Note: the PDK is modified. The flow below ran on IHP SG13G2 with a modified .lib file, in which the cells' delays, pin capacitances and power were randomly rescaled. The results are therefore not those of the original IHP SG13G2. The other PDK files (.lef, .gds, wire RC) are unchanged.

===== src/rtl/program_sequencer_if.sv =====
// Program load port between a byte source (master) and the program sequencer (slave).
// A byte transfers on every rising edge where load_valid and load_ready are both high;
// load_data and load_last must be stable while load_valid is high.
interface program_sequencer_if;
  logic       load_valid;
  logic [7:0] load_data;
  logic       load_last;
  logic       load_ready;

  modport master (
    output load_valid,
    output load_data,
    output load_last,
    input  load_ready
  );

  modport slave (
    input  load_valid,
    input  load_data,
    input  load_last,
    output load_ready
  );
endinterface


===== src/rtl/program_sequencer.sv =====
// Instruction-side sequencer: stores a streamed program, then issues one opcode per
// clock to the control unit while tracking the PC from the control unit's decisions.
module program_sequencer #(
  parameter int ADDR_W = 4,
  parameter int DEPTH  = 16
) (
  input  logic                clk,
  input  logic                reset,
  program_sequencer_if.slave  load,
  input  logic                run,
  input  logic                write_pc_CU,
  input  logic                PC_sel_CU,
  output logic [7:0]          opcode,
  output logic [ADDR_W-1:0]   pc,
  output logic                running,
  output logic [ADDR_W:0]     prog_len,
  output logic [15:0]         instr_count,
  output logic [1:0]          dbg_state
);

  typedef enum logic [1:0] {
    IDLE = 2'd0,
    LOAD = 2'd1,
    RUN  = 2'd2
  } state_t;

  localparam logic [ADDR_W-1:0] LAST_ADDR = ADDR_W'(DEPTH - 1);

  state_t            state;
  logic [7:0]        mem [DEPTH];
  logic [ADDR_W-1:0] wr_ptr;
  logic              load_ready_q;
  logic              beat;
  logic [ADDR_W-1:0] wr_addr;
  logic [ADDR_W:0]   pc_inc;

  assign load.load_ready = load_ready_q;
  assign beat            = load.load_valid & load_ready_q;
  // A load always restarts at address 0, whatever wr_ptr was left at.
  assign wr_addr         = (state == IDLE) ? '0 : wr_ptr;
  assign pc_inc          = {1'b0, pc} + (ADDR_W + 1)'(1);
  assign opcode          = running ? mem[pc] : 8'h00;
  assign dbg_state       = state;

  // Program memory survives reset on purpose; only the bookkeeping is cleared.
  always_ff @(posedge clk) begin
    if (!reset && beat) begin
      mem[wr_addr] <= load.load_data;
    end
  end

  always_ff @(posedge clk) begin
    if (reset) begin
      state        <= IDLE;
      pc           <= '0;
      wr_ptr       <= '0;
      prog_len     <= '0;
      instr_count  <= '0;
      running      <= 1'b0;
      load_ready_q <= 1'b0;
    end else begin
      case (state)
        IDLE: begin
          load_ready_q <= 1'b1;
          if (beat) begin
            wr_ptr <= ADDR_W'(1);
            if (load.load_last) begin
              prog_len <= (ADDR_W + 1)'(1);
            end else begin
              state <= LOAD;
            end
          end else if (run && (prog_len != '0)) begin
            state        <= RUN;
            running      <= 1'b1;
            load_ready_q <= 1'b0;
            pc           <= '0;
            instr_count  <= '0;
          end
        end

        LOAD: begin
          load_ready_q <= 1'b1;
          if (beat) begin
            wr_ptr <= wr_ptr + ADDR_W'(1);
            // The last memory slot terminates the load even without load_last.
            if (load.load_last || (wr_ptr == LAST_ADDR)) begin
              state    <= IDLE;
              prog_len <= {1'b0, wr_ptr} + (ADDR_W + 1)'(1);
            end
          end
        end

        RUN: begin
          if (instr_count != 16'hFFFF) begin
            instr_count <= instr_count + 16'd1;
          end
          if (!run) begin
            state        <= IDLE;
            running      <= 1'b0;
            load_ready_q <= 1'b1;
            pc           <= '0;
          end else if (write_pc_CU) begin
            if (PC_sel_CU) begin
              pc <= opcode[ADDR_W-1:0];
            end else if (pc_inc >= prog_len) begin
              pc <= '0;
            end else begin
              pc <= pc_inc[ADDR_W-1:0];
            end
          end
        end

        default: begin
          state        <= IDLE;
          running      <= 1'b0;
          load_ready_q <= 1'b1;
        end
      endcase
    end
  end

endmodule


===== src/flat_wrapper.sv =====
// flat-port wrapper written by rule: the top's interface ports become plain ports
module program_sequencer_flat 
#(
  parameter int ADDR_W = 4,
  parameter int DEPTH  = 16
)
  (clk, reset, run, write_pc_CU, PC_sel_CU, opcode, pc, running, prog_len, instr_count, dbg_state, load_load_valid, load_load_data, load_load_last, load_load_ready);
  program_sequencer_if load_i ();
  input  logic clk;
  input  logic reset;
  input  logic run;
  input  logic write_pc_CU;
  input  logic PC_sel_CU;
  output logic [7:0] opcode;
  output logic [ADDR_W-1:0] pc;
  output logic running;
  output logic [ADDR_W:0] prog_len;
  output logic [15:0] instr_count;
  output logic [1:0] dbg_state;
  input wire logic [$bits(load_i.load_valid)-1:0] load_load_valid;
  input wire logic [$bits(load_i.load_data)-1:0] load_load_data;
  input wire logic [$bits(load_i.load_last)-1:0] load_load_last;
  output wire logic [$bits(load_i.load_ready)-1:0] load_load_ready;
  assign load_i.load_valid = load_load_valid;
  assign load_i.load_data = load_load_data;
  assign load_i.load_last = load_load_last;
  assign load_load_ready = load_i.load_ready;
  program_sequencer #(.ADDR_W(ADDR_W), .DEPTH(DEPTH)) u_core (.clk(clk), .reset(reset), .load(load_i), .run(run), .write_pc_CU(write_pc_CU), .PC_sel_CU(PC_sel_CU), .opcode(opcode), .pc(pc), .running(running), .prog_len(prog_len), .instr_count(instr_count), .dbg_state(dbg_state));
endmodule

===== config.mk =====
export PLATFORM = ihp-sg13g2
export DESIGN_NAME = program_sequencer_flat
export DESIGN_NICKNAME = d
export VERILOG_FILES = /design/src/rtl/program_sequencer_if.sv /design/src/rtl/program_sequencer.sv /design/src/flat_wrapper.sv
export SDC_FILE = /design/constraint.sdc
export NUM_CORES = 1
export LEC_CHECK = 0
export ABC_CLOCK_PERIOD_IN_PS = 1400
export BUFFER_PORTS_ARGS = -buffer_cell sg13g2_buf_2
export CORE_UTILIZATION = 30
export DETAILED_ROUTE_END_ITERATION = 7
export LIB_FILES = /design/modified/sg13g2_stdcell_typ_1p20V_25C.lib
export MAX_ROUTING_LAYER = Metal4
export PLACE_DENSITY_LB_ADDON = 0.05
export SETUP_SLACK_MARGIN = 0.4
export SLEW_MARGIN = 20
export SYNTH_ARGS = -nofsm -noshare
export SYNTH_HDL_FRONTEND = slang
export SYNTH_SLANG_ARGS = --single-unit

===== constraint.sdc =====
create_clock -name clk -period 1.4 [get_ports clk]
set_clock_uncertainty 0.2 [all_clocks]
set_input_delay 0.42 -clock clk [delete_from_list [all_inputs] [get_ports clk]]
set_output_delay 0.42 -clock clk [all_outputs]
set_load 0.005 [all_outputs]

===== ihp-sg13g2_excerpts/config.mk =====
# From ihp-sg13g2/config.mk (excerpt)
# The design's config.mk overrides what is set with ?=.
export DONT_USE_CELLS += \
sg13g2_lgcp_1 \
sg13g2_sighold \
sg13g2_slgcp_1 \
sg13g2_dfrbp_2
export IO_PLACER_V ?= Metal2
export IO_PLACER_H ?= Metal3
export CORE_MARGIN ?= 17.5
export PLACE_DENSITY ?= 0.65
export MIN_ROUTING_LAYER    ?= Metal2
export MAX_ROUTING_LAYER    ?= Metal5

===== ihp-sg13g2_excerpts/tech.lef =====
# From ihp-sg13g2/lef/sg13g2_tech.lef (excerpt)
LAYER Metal1
  TYPE ROUTING ;
  DIRECTION HORIZONTAL ;
  PITCH 0.42 ;
  WIDTH 0.16 ;
END Metal1
LAYER Metal2
  TYPE ROUTING ;
  DIRECTION VERTICAL ;
  PITCH 0.48 ;
  WIDTH 0.20 ;
END Metal2
LAYER Metal3
  TYPE ROUTING ;
  DIRECTION HORIZONTAL ;
  PITCH 0.42 ;
  WIDTH 0.20 ;
END Metal3
LAYER Metal4
  TYPE ROUTING ;
  DIRECTION VERTICAL ;
  PITCH 0.48 ;
  WIDTH 0.20 ;
END Metal4
LAYER Metal5
  TYPE ROUTING ;
  DIRECTION HORIZONTAL ;
  PITCH 0.42 ;
  WIDTH 0.20 ;
END Metal5
# From ihp-sg13g2/lef/sg13g2_stdcell.lef (excerpt)
SITE CoreSite
  CLASS CORE ;
  SIZE 0.48 BY 3.78 ;
END CoreSite

===== ihp-sg13g2_excerpts/setRC.tcl =====
# From ihp-sg13g2/setRC.tcl (excerpt)
# Resistance in kohm and capacitance in pF, per um of wire. Final timing uses extracted values instead.
set_layer_rc -layer Metal2 -resistance 2.53519E-03 -capacitance 1.69121E-04
set_layer_rc -layer Metal3 -resistance 1.54329E-03 -capacitance 1.82832E-04
set_layer_rc -layer Metal4 -resistance 6.31424E-04 -capacitance 1.66454E-04
set_layer_rc -layer Metal5 -resistance 6.84051E-04 -capacitance 8.57431E-05
set_wire_rc -signal -resistance 2.07259E-03 -capacitance 1.73072E-04
set_wire_rc -clock -resistance 2.48603E-03 -capacitance 1.44812E-04

===== ihp-sg13g2_excerpts/modified/cells.lib =====
/* Modified .lib (not the original IHP SG13G2 values) */
/* Excerpt of the modified library that the flow read. It holds, for a selection of cell families,
   the type with the most instances after synthesis (run 1). Some cells of the worst setup path
   after layout (run 1) are included. Delay tables are given for some arcs of that path, cut to the
   rows and columns near its slews and loads. Of an arc's conditions, only those that set its delay
   on the path are kept. Further tables are examples, with their first few index points only. Other
   cells, attributes and tables are omitted. */
/* /design/modified/sg13g2_stdcell_typ_1p20V_25C.lib (modified) */
library (sg13g2_stdcell_typ_1p20V_25C) {
  delay_model : table_lookup;
  capacitive_load_unit (1,pf);
  leakage_power_unit : "1pW";
  time_unit : "1ns";
  voltage_unit : "1V";
  nom_voltage : 1.2;
  power_lut_template (POWER_7x7ds1) {
    variable_1 : input_transition_time;
    variable_2 : total_output_net_capacitance;
  }
  lu_table_template (TIMING_DELAY_7x7ds1) {
    variable_1 : input_net_transition;
    variable_2 : total_output_net_capacitance;
  }
  power_lut_template (passive_POWER_7x1ds1) {
    variable_1 : input_transition_time;
  }
  cell (sg13g2_a21oi_1) {
    area : 9.072;
    cell_leakage_power : 138.517;
    pin (Y) {
      direction : "output";
      function : "!((A1*A2)+B1)";
      timing () {
        related_pin : "A1";
        timing_sense : negative_unate;
        timing_type : combinational;
        cell_rise (TIMING_DELAY_7x7ds1) {
          index_1 ("0.0186, 0.0966, 0.174");
          index_2 ("0.001, 0.0234");
          values ( \
            "0.0436265, 0.166194", \
            "0.0675625, 0.196381", \
            "0.080665, 0.22176" \
          );
        }
      }
    }
    pin (A1) {
      direction : "input";
      capacitance : 0.00253169;
      rise_capacitance : 0.00250817;
      fall_capacitance : 0.00255521;
    }
    pin (A2) {
      direction : "input";
      capacitance : 0.00256157;
      rise_capacitance : 0.00260049;
      fall_capacitance : 0.00252265;
    }
    pin (B1) {
      direction : "input";
      capacitance : 0.00241776;
      rise_capacitance : 0.00247699;
      fall_capacitance : 0.00235854;
    }
  }
  cell (sg13g2_and2_1) {
    area : 9.072;
    cell_leakage_power : 320.631;
    pin (X) {
      direction : "output";
      function : "(A*B)";
    }
    pin (A) {
      direction : "input";
      capacitance : 0.00266969;
      rise_capacitance : 0.00267159;
      fall_capacitance : 0.00266778;
    }
    pin (B) {
      direction : "input";
      capacitance : 0.00266293;
      rise_capacitance : 0.00271897;
      fall_capacitance : 0.00260688;
    }
  }
  cell (sg13g2_and2_2) {
    area : 10.8864;
    pin (X) {
      direction : "output";
      function : "(A*B)";
      timing () {
        related_pin : "A";
        timing_sense : positive_unate;
        timing_type : combinational;
        cell_fall (TIMING_DELAY_7x7ds1) {
          index_1 ("0.0186, 0.0966, 0.174");
          index_2 ("0.001, 0.0468");
          values ( \
            "0.0515929, 0.099009", \
            "0.0798253, 0.128022", \
            "0.0991948, 0.148904" \
          );
        }
      }
    }
    pin (A) {
      direction : "input";
      capacitance : 0.00266557;
      rise_capacitance : 0.00266977;
      fall_capacitance : 0.00266136;
    }
    pin (B) {
      direction : "input";
      capacitance : 0.00268088;
      rise_capacitance : 0.00274198;
      fall_capacitance : 0.00261978;
    }
  }
  cell (sg13g2_buf_1) {
    area : 7.2576;
    cell_leakage_power : 132.38;
    pin (X) {
      direction : "output";
      function : "A";
    }
    pin (A) {
      direction : "input";
      capacitance : 0.00242183;
      rise_capacitance : 0.00245322;
      fall_capacitance : 0.00239043;
    }
  }
  cell (sg13g2_buf_2) {
    area : 9.072;
    pin (X) {
      direction : "output";
      function : "A";
      timing () {
        related_pin : "A";
        timing_sense : positive_unate;
        timing_type : combinational;
        cell_fall (TIMING_DELAY_7x7ds1) {
          index_1 ("0.0186, 0.0966, 0.174");
          index_2 ("0.001, 0.0468");
          values ( \
            "0.0543325, 0.109086", \
            "0.0866225, 0.142533", \
            "0.107852, 0.165457" \
          );
        }
      }
    }
    pin (A) {
      direction : "input";
      capacitance : 0.00280261;
      rise_capacitance : 0.00284941;
      fall_capacitance : 0.00275581;
    }
  }
  cell (sg13g2_buf_8) {
    area : 23.5872;
    pin (X) {
      direction : "output";
      function : "A";
      timing () {
        related_pin : "A";
        timing_sense : positive_unate;
        timing_type : combinational;
        cell_rise (TIMING_DELAY_7x7ds1) {
          index_1 ("0.0186, 0.0966");
          index_2 ("0.001, 0.1872");
          values ( \
            "0.0497247, 0.114553", \
            "0.0833739, 0.149249" \
          );
        }
      }
    }
    pin (A) {
      direction : "input";
      capacitance : 0.00916538;
      rise_capacitance : 0.00931847;
      fall_capacitance : 0.00901231;
    }
  }
  cell (sg13g2_dfrbpq_1) {
    area : 48.9888;
    cell_leakage_power : 602.409;
    pin (Q) {
      direction : "output";
      function : "IQ";
    }
    pin (CLK) {
      direction : "input";
      capacitance : 0.00299125;
      rise_capacitance : 0.0032069;
      fall_capacitance : 0.00273967;
      internal_power () {
        rise_power (passive_POWER_7x1ds1) {
          index_1 ("0.0186, 0.0966, 0.174");
          values ( \
            "0.0164597, 0.0158841, 0.0159235" \
          );
        }
      }
    }
    pin (D) {
      direction : "input";
      capacitance : 0.00153319;
      rise_capacitance : 0.00152229;
      fall_capacitance : 0.0015441;
    }
    pin (RESET_B) {
      direction : "input";
      capacitance : 0.00549359;
      rise_capacitance : 0.00550432;
      fall_capacitance : 0.00548465;
    }
    ff (IQ,IQN) {
      clear : "RESET_B'";
      clocked_on : "CLK";
      next_state : "D";
    }
  }
  cell (sg13g2_dfrbpq_2) {
    area : 50.8032;
    pin (Q) {
      direction : "output";
      function : "IQ";
      timing () {
        related_pin : "CLK";
        timing_sense : non_unate;
        timing_type : rising_edge;
        cell_rise (TIMING_DELAY_7x7ds1) {
          index_1 ("0.0186, 0.0966");
          index_2 ("0.001, 0.0468, 0.078, 0.1296");
          values ( \
            "0.0937882, 0.133977, 0.15837, 0.198471", \
            "0.114816, 0.155, 0.179374, 0.219527" \
          );
        }
      }
    }
    pin (CLK) {
      direction : "input";
      capacitance : 0.00300138;
      rise_capacitance : 0.0032174;
      fall_capacitance : 0.00274937;
    }
    pin (D) {
      direction : "input";
      capacitance : 0.00153714;
      rise_capacitance : 0.0015264;
      fall_capacitance : 0.0015479;
    }
    pin (RESET_B) {
      direction : "input";
      capacitance : 0.00554118;
      rise_capacitance : 0.00555237;
      fall_capacitance : 0.00553186;
    }
    ff (IQ,IQN) {
      clear : "RESET_B'";
      clocked_on : "CLK";
      next_state : "D";
    }
  }
  cell (sg13g2_inv_1) {
    area : 5.4432;
    cell_leakage_power : 137.977;
    pin (Y) {
      direction : "output";
      function : "!(A)";
      timing () {
        related_pin : "A";
        timing_sense : negative_unate;
        timing_type : combinational;
        cell_rise (TIMING_DELAY_7x7ds1) {
          index_1 ("0.0186, 0.0966");
          index_2 ("0.001, 0.0234, 0.039");
          values ( \
            "0.0115162, 0.0475423, 0.0717567", \
            "0.0223067, 0.0713322, 0.0965115" \
          );
        }
      }
    }
    pin (A) {
      direction : "input";
      capacitance : 0.00252336;
      rise_capacitance : 0.0025689;
      fall_capacitance : 0.00247782;
    }
  }
  cell (sg13g2_mux2_1) {
    area : 18.144;
    cell_leakage_power : 566.58;
    pin (X) {
      direction : "output";
      function : "(!S*A0)+(S*A1)";
      internal_power () {
        related_pin : "S";
        rise_power (POWER_7x7ds1) {
          index_1 ("0.0186, 0.0966");
          index_2 ("0.001, 0.0234");
          values ( \
            "0.0104383, 0.010876", \
            "0.0103332, 0.0107487" \
          );
        }
      }
    }
    pin (A0) {
      direction : "input";
      capacitance : 0.00225225;
      rise_capacitance : 0.00228664;
      fall_capacitance : 0.00221784;
    }
    pin (A1) {
      direction : "input";
      capacitance : 0.00233653;
      rise_capacitance : 0.00237079;
      fall_capacitance : 0.00230228;
    }
    pin (S) {
      direction : "input";
      capacitance : 0.00409075;
      rise_capacitance : 0.00412824;
      fall_capacitance : 0.00405326;
    }
  }
  cell (sg13g2_mux4_1) {
    area : 38.1024;
    pin (X) {
      direction : "output";
      function : "(A0*(!S0*!S1))+(A1*(S0*!S1))+(A2*(!S0*S1))+(A3*(S0*S1))";
      timing () {
        related_pin : "A2";
        timing_sense : positive_unate;
        timing_type : combinational;
        cell_fall (TIMING_DELAY_7x7ds1) {
          index_1 ("0.0186, 0.0966");
          index_2 ("0.001, 0.0234");
          values ( \
            "0.130811, 0.193218", \
            "0.155408, 0.217825" \
          );
        }
      }
      timing () {
        related_pin : "S0";
        timing_sense : negative_unate;
        timing_type : combinational;
        when : "(A2 * !A3 * S1)";
        cell_fall (TIMING_DELAY_7x7ds1) {
          index_1 ("0.0186, 0.0966, 0.174");
          index_2 ("0.001, 0.0234");
          values ( \
            "0.150023, 0.21235", \
            "0.18051, 0.242728", \
            "0.199957, 0.262108" \
          );
        }
      }
    }
    pin (A0) {
      direction : "input";
      capacitance : 0.00225374;
      rise_capacitance : 0.00228896;
      fall_capacitance : 0.00221853;
    }
    pin (A1) {
      direction : "input";
      capacitance : 0.00223539;
      rise_capacitance : 0.00226845;
      fall_capacitance : 0.00220234;
    }
    pin (A2) {
      direction : "input";
      capacitance : 0.00225265;
      rise_capacitance : 0.00228647;
      fall_capacitance : 0.00221883;
    }
    pin (A3) {
      direction : "input";
      capacitance : 0.00230268;
      rise_capacitance : 0.00233555;
      fall_capacitance : 0.0022698;
    }
    pin (S0) {
      direction : "input";
      capacitance : 0.00668151;
      rise_capacitance : 0.00796283;
      fall_capacitance : 0.00540019;
    }
    pin (S1) {
      direction : "input";
      capacitance : 0.00406462;
      rise_capacitance : 0.00410937;
      fall_capacitance : 0.00401987;
    }
  }
  cell (sg13g2_nand3_1) {
    area : 9.072;
    cell_leakage_power : 119.443;
    pin (Y) {
      direction : "output";
      function : "!(A*B*C)";
      timing () {
        related_pin : "A";
        timing_sense : negative_unate;
        timing_type : combinational;
        cell_rise (TIMING_DELAY_7x7ds1) {
          index_1 ("0.0186, 0.0966, 0.174");
          index_2 ("0.001, 0.0234");
          values ( \
            "0.0215196, 0.0750852", \
            "0.0414071, 0.111189", \
            "0.0512757, 0.139879" \
          );
        }
      }
      internal_power () {
        related_pin : "C";
        rise_power (POWER_7x7ds1) {
          index_1 ("0.0186, 0.0966, 0.174");
          index_2 ("0.001, 0.0234, 0.039");
          values ( \
            "0.00263106, 0.00264439, 0.00260007", \
            "0.00239354, 0.00252503, 0.00251854", \
            "0.00246054, 0.00246193, 0.00249749" \
          );
        }
      }
    }
    pin (A) {
      direction : "input";
      capacitance : 0.00334053;
      rise_capacitance : 0.00338226;
      fall_capacitance : 0.00329881;
    }
    pin (B) {
      direction : "input";
      capacitance : 0.00349101;
      rise_capacitance : 0.0036133;
      fall_capacitance : 0.00336872;
    }
    pin (C) {
      direction : "input";
      capacitance : 0.00345584;
      rise_capacitance : 0.00359629;
      fall_capacitance : 0.00331538;
    }
  }
  cell (sg13g2_nor2_1) {
    area : 7.2576;
    cell_leakage_power : 106.971;
    pin (Y) {
      direction : "output";
      function : "!(A+B)";
      timing () {
        related_pin : "A";
        timing_sense : negative_unate;
        timing_type : combinational;
        cell_rise (TIMING_DELAY_7x7ds1) {
          index_1 ("0.0186, 0.0966, 0.174");
          index_2 ("0.001, 0.0234, 0.039");
          values ( \
            "0.0230713, 0.0951044, 0.144483", \
            "0.0360858, 0.112222, 0.161767", \
            "0.0431574, 0.127158, 0.177334" \
          );
        }
      }
    }
    pin (A) {
      direction : "input";
      capacitance : 0.00316231;
      rise_capacitance : 0.00313267;
      fall_capacitance : 0.00319195;
    }
    pin (B) {
      direction : "input";
      capacitance : 0.00303582;
      rise_capacitance : 0.00311248;
      fall_capacitance : 0.00295915;
    }
  }
  cell (sg13g2_o21ai_1) {
    area : 9.072;
    cell_leakage_power : 170.964;
    pin (Y) {
      direction : "output";
      function : "!((A1+A2)*B1)";
      timing () {
        related_pin : "A1";
        timing_sense : negative_unate;
        timing_type : combinational;
        cell_rise (TIMING_DELAY_7x7ds1) {
          index_1 ("0.0186, 0.0966, 0.174");
          index_2 ("0.001, 0.0234");
          values ( \
            "0.0454522, 0.152066", \
            "0.0648368, 0.174102", \
            "0.0774411, 0.19296" \
          );
        }
      }
    }
    pin (A1) {
      direction : "input";
      capacitance : 0.00300068;
      rise_capacitance : 0.00308312;
      fall_capacitance : 0.00291824;
    }
    pin (A2) {
      direction : "input";
      capacitance : 0.00297313;
      rise_capacitance : 0.00313951;
      fall_capacitance : 0.00280676;
    }
    pin (B1) {
      direction : "input";
      capacitance : 0.00285657;
      rise_capacitance : 0.00293666;
      fall_capacitance : 0.00277648;
    }
  }
  cell (sg13g2_or2_1) {
    area : 9.072;
    cell_leakage_power : 168.896;
    pin (X) {
      direction : "output";
      function : "(A+B)";
      timing () {
        related_pin : "A";
        timing_sense : positive_unate;
        timing_type : combinational;
        cell_rise (TIMING_DELAY_7x7ds1) {
          index_1 ("0.0186, 0.0966, 0.174");
          index_2 ("0.001, 0.0234, 0.039");
          values ( \
            "0.0349474, 0.0758514, 0.10278", \
            "0.0579888, 0.0992174, 0.126179", \
            "0.0728481, 0.114616, 0.141552" \
          );
        }
      }
    }
    pin (A) {
      direction : "input";
      capacitance : 0.00254281;
      rise_capacitance : 0.00253308;
      fall_capacitance : 0.00255254;
    }
    pin (B) {
      direction : "input";
      capacitance : 0.00236603;
      rise_capacitance : 0.00241943;
      fall_capacitance : 0.00231263;
    }
  }
  cell (sg13g2_tiehi) {
    area : 7.2576;
    cell_leakage_power : 122.519;
    pin (L_HI) {
      direction : "output";
      function : "1";
    }
  }
  cell (sg13g2_xor2_1) {
    area : 14.5152;
    cell_leakage_power : 441.713;
    pin (X) {
      direction : "output";
      function : "(A^B)";
      timing () {
        related_pin : "A";
        timing_sense : non_unate;
        timing_type : combinational;
        cell_rise (TIMING_DELAY_7x7ds1) {
          index_1 ("0.0186, 0.0966");
          index_2 ("0.001, 0.0234, 0.039");
          values ( \
            "0.0322994, 0.104867, 0.154568", \
            "0.0480368, 0.123072, 0.172935" \
          );
        }
      }
    }
    pin (A) {
      direction : "input";
      capacitance : 0.00488348;
      rise_capacitance : 0.0049416;
      fall_capacitance : 0.00482535;
    }
    pin (B) {
      direction : "input";
      capacitance : 0.00436527;
      rise_capacitance : 0.00443425;
      fall_capacitance : 0.00429628;
    }
  }
}

The following results are with the modified .lib, not the original.
# Use of the excerpt's cells after synthesis (run 1)
# synth_cells_by_type
lib_cell	count	area_um2
dfrbpq_1	165	8083.2
mux2_1	131	2376.9
mux4_1	39	1486.0
buf_1	30	217.7
nand3_1	28	254.0
nor2_1	25	181.4
o21ai_1	21	190.5
a21oi_1	19	172.4
inv_1	15	81.6
buf_2	12	108.9
and2_1	11	99.8
buf_8	7	165.1
or2_1	5	45.4
xor2_1	3	43.5
tiehi	1	7.3
types not in the excerpt (22)	134	1476.5
all cells	646	14990.2

# Cell delays on the worst setup path of the routed design (run 1)
# With extracted wires. A load is pins plus wire; the timer also models wire resistance, so a delay can differ from the table's value at that load.
# layout_launch
path_type	register to output
launch_clock_arrival_ns	0.3327
# layout_arcs
lib_cell	arc	edge_in_out	wire_delay_in_ns	input_slew_ns	output_load_pF	arc_delay_ns
dfrbpq_2	CLK->Q	rise->rise	0.0000	0.0226	0.0659	0.1494
buf_8	A->X	rise->rise	0.0007	0.0786	0.0270	0.0847
mux4_1	S0->X	rise->fall	0.0001	0.0258	0.0038	0.1607
mux4_1	A2->X	fall->fall	0.0000	0.0310	0.0218	0.1923
and2_2	A->X	fall->fall	0.0007	0.0775	0.0092	0.0814
buf_2	A->X	fall->fall	0.0002	0.0224	0.0084	0.0647
# layout_capture
arrival_ns	1.0679
t_required_ns	0.7800
slack_ns	-0.2879

The following results are with the modified .lib, not the original.
==> impl_metrics.sql, run 1 <==
INSERT INTO impl_metrics (metric_group, metric, value, unit) VALUES
('power', 'cellLeakagePower', '3720', 'nW'),
('hold_path', 'whs_endpoint', 'u_core.mem[12][7]$_DFFE_PP_', ''),
('placed_design', 'dp_hpwl', '22500', 'um'),
('clocking', 'worst_setup_hold_path_clk_slew', '30', 'ps'),
('timing', 'finalCriticalPeriod', '1690', 'ps'),
('grt', 'grt_pass1_vias', '6931', ''),
('power', 'power.internal', '13.3', 'mW'),
('synth', 'synth_top_cells_by_area', 'sg13g2_dfrbpq_1 54%, sg13g2_mux2_1 16%, sg13g2_mux4_1 9.9%', ''),
('power', 'switching_share', '12.6', '%'),
('synth', 'synth-compound-area-share', '4.38', '%'),
('worst_setup_path', 'critical_path_class', 'reg -> out', ''),
('worst_setup_path', 'critical_path_arrival', '1070', 'ps'),
('clocking', 'ctsRootBufferMaster', 'sg13g2_buf_8', ''),
('drt', 'detailroute.via_count', '6290', ''),
('timing', 'finalHoldViolCount', '20', ''),
('synth', 'syn-mean-instance-area', '23.2', 'sq um'),
('timing', 'hold-worst-slack', '-3.64', 'ps'),
('power', 'seqPwrFrac', '63.5', '%'),
('drt', 'initialDrtViolationCount', '231', ''),
('flow_run', 'max-cap-violations', '0', ''),
('clocking', 'clk_latency', '340', 'ps'),
('grt', 'grt_antenna_before_repair', '0', ''),
('synth', 'synth_area_leader_cell', 'sg13g2_dfrbpq_1', ''),
('finish', 'finalNetCount', '1122', ''),
('synth', 'ys_seq_area_share', '53.9', '%'),
('timing', 'fanout_violations', '1', ''),
('run_status', 'failed_checks', 'negative hold slack, max-fanout violations, negative setup slack', ''),
('synth', 'synth.area.mux_share', '25.8', '%'),
('finish', 'area.sequential', '8140', 'sq um'),
('timing', 'max_fclk', '0.592', 'GHz'),
('timing', 'timing.final.max_slew_violations', '0', ''),
('worst_setup_path', 'regToRegSetupSlack', '240', 'ps'),
('grt', 'grt_start_max_net_pins', '17', ''),
('timing', 'rsz0062_at_grt', 'true', ''),
('drt', 'remaining_drc_errors', '0', ''),
('power', 'clkPwrFrac', '33.3', '%'),
('grt', 'globalRouteTotalUtil', '9.20', '%'),
('placed_design', 'placed_cells_incl_taps', '897', ''),
('timing', 'endpoints_failing_setup', '8', ''),
('power', 'combinationalPowerShare', '3.3', '%'),
('floorplan', 'floorplan.rows', '58', ''),
('hold_path', 'worstHoldStart', 'u_core.mem[12][7]$_DFFE_PP_', ''),
('hold_path', 'whs_path_depth', '1', ''),
('synth', 'synth_area', '15000', 'sq um'),
('timing', 'final.setup.worst_slack', '-288', 'ps'),
('floorplan', 'pin_count', '52', ''),
('synth', 'synth_comb_area_leader', 'multiplexers', ''),
('worst_setup_path', 'worstRegToRegCells', '7', ''),
('timing', 'max_slew_margin', '85.2', '%'),
('synth', 'share_of_the_synthesized_netlist_area_taken_by_xor_and_xnor_gates', '0.484', '%'),
('synth', 'synth.distinct_cells', '37', ''),
('finish', 'antenna_diodes', '0', ''),
('drt', 'final_antenna_net_count', '0', ''),
('finish', 'layout.cells.non_filler', '1110', ''),
('finish', 'layout-drive-gt1-share', '26.0', '%'),
('drt', 'routedWlPerCell', '29.9', 'um'),
('worst_setup_path', 'critPathCaptureType', 'output port', ''),
('worst_setup_path', 'regToRegEndpoint', 'u_core.pc[2]$_SDFFE_PP0P_', ''),
('floorplan', 'start_util', '30.6', '%'),
('timing', 'worst-slew-pin-transition', '370', 'ps'),
('floorplan', 'core_area', '48900', 'sq um'),
('grt', 'grt_pass1_wl', '50700', 'um'),
('floorplan', 'die_area', '66800', 'sq um'),
('drt', 'drt-pass1-iter-count', '4', ''),
('finish', 'num-fill-cells', '2840', ''),
('clocking', 'cts-root-to-sink-buffers', '3', ''),
('drt', 'detail_route.vias_per_cell', '5.67', ''),
('power', 'power_per_cell_area', '697', 'nW/um^2'),
('worst_setup_path', 'critical_path.reg2reg.startpoint', 'u_core.pc[2]$_SDFFE_PP0P_', ''),
('floorplan', 'floorplan_die_height', '259', 'um'),
('run_status', 'run_status', 'complete, but fails checks', '');
==> kinds of logic after synthesis <==
kind of cell,Yosys count
muxes,170
DFF,165
other,1
and+or+nand+nor,168
buffers and inverters,74
AOI/OAI and AO/OA,63
xor gates and xnor gates,5
==> repair_timing <==
| action | 4_1_cts | 5_1_grt |
|---|---|---|
| hold buffers | 77 | 0 |
| setup buffers | 62 | 20 |
| hold endpoints to repair | 77 | 0 |
| setup endpoints to repair | 169 | 194 |
| pin swaps | 31 | 23 |
| resized for setup | 129 | 29 |
==> worst max-delay path: stages, from the launching register on <==
cell and delay [ps]:
sg13g2_dfrbpq_2 150, sg13g2_buf_8 80, sg13g2_mux4_1 160, sg13g2_mux4_1 190, sg13g2_and2_2 80, sg13g2_buf_2 60
==> worst max path at each step <==
stage	endpoint	slack, ps	start
finish	opcode[0]	-290	flip-flop
global route	opcode[6]	-360	flip-flop
CTS	opcode[3]	-320	flip-flop
detailed placement	u_core.mem[10][6]$_DFFE_PP_	-30	load_load_valid
global placement	u_core.mem[10][0]$_DFFE_PP_	-30	load_load_valid
floorplan	u_core.mem[10][7]$_DFFE_PP_	140	load_load_valid
==> area by class of cell <==
class | instances | share of cell area (%)
clock buffer | 54 | 7.08
inverter | 15 | 0.373
multi-input combinational | 406 | 28.8
sequential | 165 | 37.2
tie | 165 | 5.47
timing repair buffer | 305 | 21.2
==> power by group through the flow <==
| stage | registers [mW] | logic [mW] | clock network [mW] |
|---|---|---|---|
| 2_1_floorplan | 9.74 | 0.296 | 0 |
| 3_3_place_gp | 9.76 | 0.382 | 0 |
| 4_1_cts | 9.69 | 0.474 | 5.15 |
| 3_5_place_dp | 9.76 | 0.382 | 0 |
| 6_report | 9.69 | 0.497 | 5.08 |
| 5_1_grt | 9.69 | 0.546 | 5.38 |
==> state kept, by name, indices dropped and copies added (netlist names), named ones only <==
| name | cells |
|---|---|
| u_core.running | 1 |
| u_core.load.load_ready | 1 |
| u_core.prog_len | 5 |
| u_core.pc | 4 |
| u_core.dbg_state | 2 |
| u_core.wr_ptr | 4 |
| u_core.instr_count | 16 |
| u_core.mem | 128 |
==> cell usage after synthesis (all sizes together) <==
master,instances
xor2,3
or4,1
a221oi,9
nand2b,11
o21ai,21
inv,15
nand3b,3
dfrbpq,165
nor2b,7
xnor2,2
nor3,16
a21oi,20
mux4,39
or3,1
mux2,131
or2,5
and3,4
buf,59
nor4,8
nand3,28
a21o,3
tiehi,1
nand4,7
nand2,23
and4,4
a22oi,10
nor2,39
and2,11
==> through the flow <==
stage                     setup TNS, ps  instance area [sq um]  power, mW
after detailed placement           -232                  17300       10.1
after global routing              -2690                  21900       15.6
after floorplan                       0                  16400       10.0
after CTS                         -2410                  21500       15.3
final                             -2070                  21900       15.3
after global placement             -181                  17300       10.1
==> placed cells by master (no fill, tap or decap), drive strengths merged, types with 8 or more instances in the layout <==
cell type    count
inv             15
o21ai           21
nor3            16
nor4             8
nand3           28
mux2           131
and2            11
nor2            39
dlygate4sd3     77
a21oi           20
nand2b          11
tiehi          165
mux4            39
nand2           23
a22oi           10
a221oi           9
buf            282
dfrbpq         165
==> per-layer routing <==
layer   wire length (um)  vias to the layer above  share of wire, %  GRT usage [%]
Metal5                 0                        -                 0              -
Metal4               495                        0               1.5         0.0970
Metal3             15100                       96                46           11.1
Metal2             17500                     2908                53           15.9
Metal1                 -                     3286                 -              -
No activity file was read; power rests on OpenSTA's default activity.
==> run 2: changes to the inputs <==
--- a/config.mk
+++ b/config.mk
@@ -7,7 +7,7 @@
 export LEC_CHECK = 0
 export ABC_CLOCK_PERIOD_IN_PS = 1400
 export BUFFER_PORTS_ARGS = -buffer_cell sg13g2_buf_2
-export CORE_UTILIZATION = 30
+export CORE_UTILIZATION = 36
 export DETAILED_ROUTE_END_ITERATION = 7
 export LIB_FILES = /design/modified/sg13g2_stdcell_typ_1p20V_25C.lib
 export MAX_ROUTING_LAYER = Metal4
The following results are with the modified .lib, not the original.
==> impl_metrics.sql, run 2 (synthesis gave the netlist of run 1 again) <==
INSERT INTO impl_metrics (metric_group, metric, value, unit) VALUES
('clocking', 'cts-root-to-sink-buffers', '3', ''),
('drt', 'routedWlPerCell', '29.2', 'um'),
('clocking', 'clock_sink_count', '165', ''),
('power', 'combinationalPowerShare', '3.4', '%'),
('floorplan', 'floorplan.rows', '53', ''),
('clocking', 'worst_setup_hold_path_clk_slew', '20', 'ps'),
('power', 'cellLeakagePower', '2640', 'nW'),
('grt', 'grt_antenna_before_repair', '0', ''),
('worst_setup_path', 'worst-endpoint-required', '780', 'ps'),
('floorplan', 'core_area', '40800', 'sq um'),
('timing', 'fanout_violations', '1', ''),
('power', 'irDropWorstVdd', '0.00888', 'V'),
('finish', 'final_core_utilization', '54.3', '%'),
('timing', 'endpoints_failing_setup', '8', ''),
('power', 'power_per_cell_area', '690', 'nW/um^2'),
('drt', 'initialDrtViolationCount', '241', ''),
('floorplan', 'die_area', '57100', 'sq um'),
('timing', 'final.setup.worst_slack', '-283', 'ps'),
('grt', 'grt_pass1_vias', '6956', ''),
('timing', 'rsz0062_at_grt', 'true', ''),
('clocking', 'cts_buffer_count', '49', ''),
('timing', 'post-route-period-util', '120', '%'),
('grt', 'globalRouteTotalUtil', '10.7', '%'),
('grt', 'grt_start_max_net_pins', '17', ''),
('timing', 'max_fclk', '0.594', 'GHz'),
('floorplan', 'start_util', '36.8', '%'),
('timing', 'hold-worst-slack', '-3.48', 'ps'),
('finish', 'top_register', 'u_core.mem', ''),
('timing', 'max_slew_margin', '90.1', '%'),
('hold_path', 'hold_path.class', 'reg -> reg', ''),
('power', 'clkPwrFrac', '33.1', '%'),
('placed_design', 'numPortBuffers', '51', ''),
('worst_setup_path', 'crit_path_max_fanout', '5', ''),
('timing', 'finalHoldViolCount', '16', ''),
('finish', 'antenna_diodes', '0', ''),
('power', 'switching_power', '1.92', 'mW'),
('finish', 'largest_register_ffs', '128', ''),
('placed_design', 'dp_hpwl', '21200', 'um'),
('worst_setup_path', 'critical_path_arrival', '1060', 'ps'),
('drt', 'final_antenna_net_count', '0', ''),
('drt', 'drt_wl_total', '33000', 'um'),
('finish', 'most_common_library_cell_in_the_layout_ignoring_fill_and_taps', 'sg13g2_tiehi', ''),
('worst_setup_path', 'regToRegSetupSlack', '250', 'ps'),
('finish', 'layout.cells.most_common_list', '165 x sg13g2_tiehi, 133 x sg13g2_dfrbpq_1, 131 x sg13g2_mux2_1', ''),
('drt', 'remaining_drc_errors', '0', ''),
('finish', 'syn2layout_area_growth', '47.7', '%'),
('clocking', 'clk_latency', '330', 'ps'),
('clocking', 'ctsRootBufferMaster', 'sg13g2_buf_8', ''),
('worst_setup_path', 'critPathLaunchType', 'flip-flop', ''),
('clocking', 'htreeDepth', '5', ''),
('drt', 'detail_route.vias_per_cell', '5.58', ''),
('worst_setup_path', 'critical_path_class', 'reg -> out', ''),
('grt', 'grt_pass1_wl', '50400', 'um'),
('timing', 'timing.final.max_slew_violations', '0', ''),
('power', 'switching_share', '12.6', '%'),
('grt', 'globalRouteOverflowTotal', '0', ''),
('placed_design', 'gpl.final_weighted_congestion', '0.606', ''),
('power', 'seqPwrFrac', '63.4', '%'),
('clocking', 'tritoncts', 'done', ''),
('hold_path', 'whs_path_depth', '1', ''),
('worst_setup_path', 'critPathCaptureType', 'output port', ''),
('worst_setup_path', 'worstRegToRegCells', '8', ''),
('hold_path', 'worstHoldStart', 'u_core.mem[0][5]$_DFFE_PP_', ''),
('floorplan', 'well_tap_count', '0', ''),
('floorplan', 'floorplan_die_height', '239', 'um'),
('finish', 'reg_top3', 'u_core.mem x128, u_core.instr_count x16, u_core.prog_len x5', ''),
('run_status', 'run_status', 'complete, but fails checks', ''),
('worst_setup_path', 'regToRegEndpoint', 'u_core.pc[2]$_SDFFE_PP0P_', ''),
('floorplan', 'die_x', '239', 'um'),
('power', 'power.internal', '13.4', 'mW'),
('floorplan', 'pin_count', '52', ''),
('finish', 'finalNetCount', '1143', ''),
('flow_run', 'max-cap-violations', '0', ''),
('drt', 'drt-pass1-iter-count', '4', ''),
('drt', 'detailroute.via_count', '6312', ''),
('timing', 'finalCriticalPeriod', '1680', 'ps'),
('finish', 'layout-drive-gt1-share', '25.6', '%'),
('hold_path', 'whs_endpoint', 'u_core.mem[0][5]$_DFFE_PP_', ''),
('run_status', 'failed_checks', 'negative hold slack, max-fanout violations, negative setup slack', ''),
('timing', 'worst-slew-pin-transition', '247', 'ps');
-- run 2: layout make-up --
class / count / area, sq um
multi-input combinational: 406 / 6330
tie: 165 / 1200
timing repair buffer: 326 / 4850
inverter: 15 / 81.6
clock buffer: 54 / 1550
fill: 2127 / 18600
sequential: 165 / 8140
-- run 2: per-stage QoR --
stage	instance area (sq um)	TNS [ps]	setup WS (ps)	std cells	power, mW
6_report	22100	-2060	-283	1131	15.3
5_1_grt	22100	-2700	-364	1131	15.6
4_1_cts	21600	-2390	-318	1107	15.3
3_5_place_dp	17100	-63.9	-14.4	884	10.1
3_3_place_gp	17100	0	0.419	884	10.1
2_1_floorplan	16400	0	143	810	10.0
-- run 2: worst max-delay path by stage --
stage	start	endpoint	slack, ps	cells past startpoint
4_1_cts	flip-flop	opcode[0]	-320	5
3_5_place_dp	load_load_valid	u_core.instr_count[5]$_SDFFE_PP0P_	-10	7
2_1_floorplan	load_load_valid	u_core.mem[10][7]$_DFFE_PP_	140	6
6_report	flip-flop	opcode[0]	-280	5
3_3_place_gp	flip-flop	opcode[5]	0.4	5
5_1_grt	flip-flop	opcode[0]	-360	5
-- run 2: per-layer routing --
layer   vias up  wire [um]  GRT usage (%)
Metal5        -          0              -
Metal4        0        359        0.00765
Metal3       67      15300           13.0
Metal2     2913      17400           18.3
Metal1     3332          -              -
-- run 2: critical path: stages, from the launching register on --
cell and delay, ps:
sg13g2_dfrbpq_2 150, sg13g2_buf_8 90, sg13g2_mux4_1 170, sg13g2_mux4_1 180, sg13g2_and2_1 70, sg13g2_buf_2 70
-- run 2: timing repair --
action                                 in CTS  in global routing
pin swaps                                  46                 44
hold buffers                               88                  0
endpoints found under the hold margin      88                  0
cloned                                      0                  0
setup buffers                              81                 24
resized for setup                         123                 50
setup endpoints to repair                 145                200
-- run 2: power by group through the flow --
| stage | Clock, mW | Sequential (mW) | Combinational [mW] |
|---|---|---|---|
| finish | 5.06 | 9.69 | 0.526 |
| global route | 5.35 | 9.69 | 0.573 |
| CTS | 5.12 | 9.68 | 0.486 |
| detailed placement | 0 | 9.76 | 0.371 |
| global placement | 0 | 9.76 | 0.366 |
| floorplan | 0 | 9.74 | 0.296 |
==> run 3: changes to the inputs <==
--- a/config.mk
+++ b/config.mk
@@ -7,7 +7,7 @@
 export LEC_CHECK = 0
 export ABC_CLOCK_PERIOD_IN_PS = 1400
 export BUFFER_PORTS_ARGS = -buffer_cell sg13g2_buf_2
-export CORE_UTILIZATION = 36
+export CORE_UTILIZATION = 45
 export DETAILED_ROUTE_END_ITERATION = 7
 export LIB_FILES = /design/modified/sg13g2_stdcell_typ_1p20V_25C.lib
 export MAX_ROUTING_LAYER = Metal4
The following results are with the modified .lib, not the original.
==> impl_metrics.sql, run 3 (synthesis gave the netlist of run 1 again) <==
INSERT INTO impl_metrics (metric_group, metric, value, unit) VALUES
('worst_setup_path', 'critical_path_class', 'reg -> out', ''),
('power', 'irDropWorstVdd', '0.0136', 'V'),
('power', 'power_per_cell_area', '688', 'nW/um^2'),
('finish', 'largest_register_ffs', '128', ''),
('placed_design', 'numPortBuffers', '51', ''),
('floorplan', 'die_x', '218', 'um'),
('finish', 'most_common_library_cell_in_the_layout_ignoring_fill_and_taps', 'sg13g2_tiehi', ''),
('worst_setup_path', 'worstRegToRegCells', '8', ''),
('worst_setup_path', 'crit_path_max_fanout', '7', ''),
('grt', 'globalRouteOverflowTotal', '0', ''),
('drt', 'route.layer.metal2.wl', '17400', 'um'),
('floorplan', 'floorplan_die_height', '218', 'um'),
('grt', 'grt_start_max_net_pins', '17', ''),
('timing', 'hold-worst-slack', '-3.59', 'ps'),
('floorplan', 'well_tap_count', '0', ''),
('worst_setup_path', 'critPathCaptureType', 'output port', ''),
('drt', 'metal4_length', '713', 'um'),
('timing', 'rsz0062_at_grt', 'true', ''),
('timing', 'finalHoldViolCount', '14', ''),
('floorplan', 'floorplan.rows', '47', ''),
('run_status', 'failed_checks', 'negative hold slack, max-fanout violations, negative setup slack', ''),
('finish', 'antenna_diodes', '0', ''),
('clocking', 'clk_latency', '330', 'ps'),
('finish', 'layout.cells.most_common_list', '165 x sg13g2_tiehi, 135 x sg13g2_dfrbpq_1, 131 x sg13g2_mux2_1', ''),
('placed_design', 'gpl.final_weighted_congestion', '0.601', ''),
('drt', 'detailroute.via_count', '6519', ''),
('clocking', 'cts_buffer_count', '49', ''),
('finish', 'top_register', 'u_core.mem', ''),
('placed_design', 'dp_hpwl', '20300', 'um'),
('timing', 'max_slew_margin', '85.5', '%'),
('power', 'switching_power', '1.88', 'mW'),
('timing', 'timing.final.max_slew_violations', '0', ''),
('floorplan', 'core_area', '32300', 'sq um'),
('hold_path', 'hold_path.class', 'reg -> reg', ''),
('finish', 'finalNetCount', '1142', ''),
('timing', 'final.setup.worst_slack', '-281', 'ps'),
('worst_setup_path', 'critPathLaunchType', 'flip-flop', ''),
('power', 'switching_share', '12.4', '%'),
('timing', 'post-route-period-util', '120', '%'),
('drt', 'routedWlPerCell', '28.6', 'um'),
('drt', 'final_antenna_net_count', '0', ''),
('drt', 'remaining_drc_errors', '0', ''),
('flow_run', 'max-cap-violations', '0', ''),
('power', 'clkPwrFrac', '33.0', '%'),
('power', 'power.internal', '13.3', 'mW'),
('hold_path', 'whs_endpoint', 'u_core.mem[9][1]$_DFFE_PP_', ''),
('clocking', 'cts-root-to-sink-buffers', '3', ''),
('grt', 'grt_pass1_vias', '6995', ''),
('grt', 'globalRouteTotalUtil', '12.4', '%'),
('clocking', 'clock_sink_count', '165', ''),
('worst_setup_path', 'regToRegSetupSlack', '260', 'ps'),
('floorplan', 'start_util', '46.4', '%'),
('worst_setup_path', 'critical_path_arrival', '1060', 'ps'),
('drt', 'metal3WireLength', '14200', 'um'),
('floorplan', 'pin_count', '52', ''),
('drt', 'drt-pass1-iter-count', '5', ''),
('timing', 'fanout_violations', '1', ''),
('finish', 'layout-drive-gt1-share', '25.4', '%'),
('power', 'cellLeakagePower', '1540', 'nW'),
('finish', 'num-fill-cells', '1439', ''),
('worst_setup_path', 'worst-endpoint-required', '780', 'ps'),
('finish', 'syn2layout_area_growth', '47.5', '%'),
('drt', 'initialDrtViolationCount', '314', ''),
('finish', 'reg_top3', 'u_core.mem x128, u_core.instr_count x16, u_core.prog_len x5', ''),
('timing', 'timing.setup.tns', '-2050', 'ps'),
('drt', 'detail_route.vias_per_cell', '5.77', ''),
('power', 'seqPwrFrac', '63.7', '%'),
('grt', 'grt_antenna_before_repair', '0', ''),
('hold_path', 'whs_path_depth', '1', ''),
('timing', 'endpoints_failing_setup', '8', ''),
('clocking', 'tritoncts', 'done', ''),
('hold_path', 'worstHoldStart', 'u_core.mem[9][1]$_DFFE_PP_', ''),
('grt', 'grt_pass1_wl', '49100', 'um'),
('floorplan', 'die_area', '47300', 'sq um'),
('timing', 'worst-slew-pin-transition', '364', 'ps'),
('clocking', 'htreeDepth', '5', ''),
('clocking', 'ctsRootBufferMaster', 'sg13g2_buf_8', ''),
('run_status', 'run_status', 'complete, but fails checks', ''),
('power', 'combinationalPowerShare', '3.3', '%'),
('clocking', 'worst_setup_hold_path_clk_slew', '20', 'ps'),
('timing', 'max_fclk', '0.595', 'GHz'),
('drt', 'drt_wl_total', '32300', 'um'),
('timing', 'finalCriticalPeriod', '1680', 'ps');
==> run 3: changes by cell type in the layout (fill, tap and decap cells not counted), moves of 2 or more <==
cell,before,now
sg13g2_buf_16,22,19
sg13g2_nor3_1,7,5
sg13g2_dfrbpq_2,32,30
sg13g2_buf_1,87,89
sg13g2_dlygate4sd3_1,88,91
sg13g2_buf_2,63,57
sg13g2_buf_8,112,115
sg13g2_nor2_1,20,18
sg13g2_nor2_2,19,21
sg13g2_dfrbpq_1,133,135
sg13g2_nor3_2,9,11
==> run 3: worst max-delay path: stages, from the launching register on <==
cell,delay (ps)
sg13g2_dfrbpq_2,150
sg13g2_buf_16,90
sg13g2_mux4_1,170
sg13g2_mux4_1,190
sg13g2_and2_1,60
sg13g2_buf_2,60
==> run 3: how the worst max path moves through the flow <==
| stage | to | start | cells after the start |
|---|---|---|---|
| after floorplan | u_core.mem[10][7]$_DFFE_PP_ | load_load_valid | 6 |
| after global placement | opcode[5] | flip-flop | 5 |
| after detailed placement | opcode[5] | flip-flop | 5 |
| after CTS | opcode[0] | flip-flop | 5 |
| after global routing | opcode[0] | flip-flop | 5 |
| final | opcode[0] | flip-flop | 5 |
==> run 3: area by class of cell <==
cell class                 instances  area, sq um  share of cell area, %
tie                              165         1200                   5.42
multi-input combinational        406         6350                   28.7
sequential                       165         8140                   36.8
inverter                          15         81.6                  0.369
timing repair buffer             325         4790                   21.7
clock buffer                      54         1550                   7.01
==> run 3: metal layers <==
metal / GRT usage, % / up-vias / part of all wire [%]
Metal4: 0.121 / 0 / 2.2
Metal5: - / - / 0
Metal2: 22.0 / 3046 / 54
Metal1: - / 3343 / -
Metal3: 14.5 / 130 / 44
==> run 3: power groups by stage <==
stage          combinational [mW]  sequential (mW)  clock, mW
6_report                    0.497             9.69       5.02
5_1_grt                     0.542             9.69       5.28
4_1_cts                     0.450             9.69       5.07
3_5_place_dp                0.367             9.76          0
3_3_place_gp                0.364             9.76          0
2_1_floorplan               0.296             9.74          0
==> run 3: per-stage QoR <==
stage	total power, mW	cell area [sq um]	utilization [%]	instances	setup WS [ps]
floorplan	10.0	16400	-	810	143
global placement	10.1	17000	52.6	880	-33.7
detailed placement	10.1	17000	52.6	880	-21.7
CTS	15.2	21400	66.3	1093	-314
global route	15.5	22100	68.4	1130	-341
finish	15.2	22100	68.4	1130	-281
==> run 3: repair_timing <==
item / 4_1_cts / 5_1_grt
endpoints found under the setup margin: 183 / 187
hold buffers: 90 / 1
setup buffers: 69 / 36
endpoints found under the hold margin: 90 / 1
resized for setup: 118 / 57
pin swaps: 37 / 43
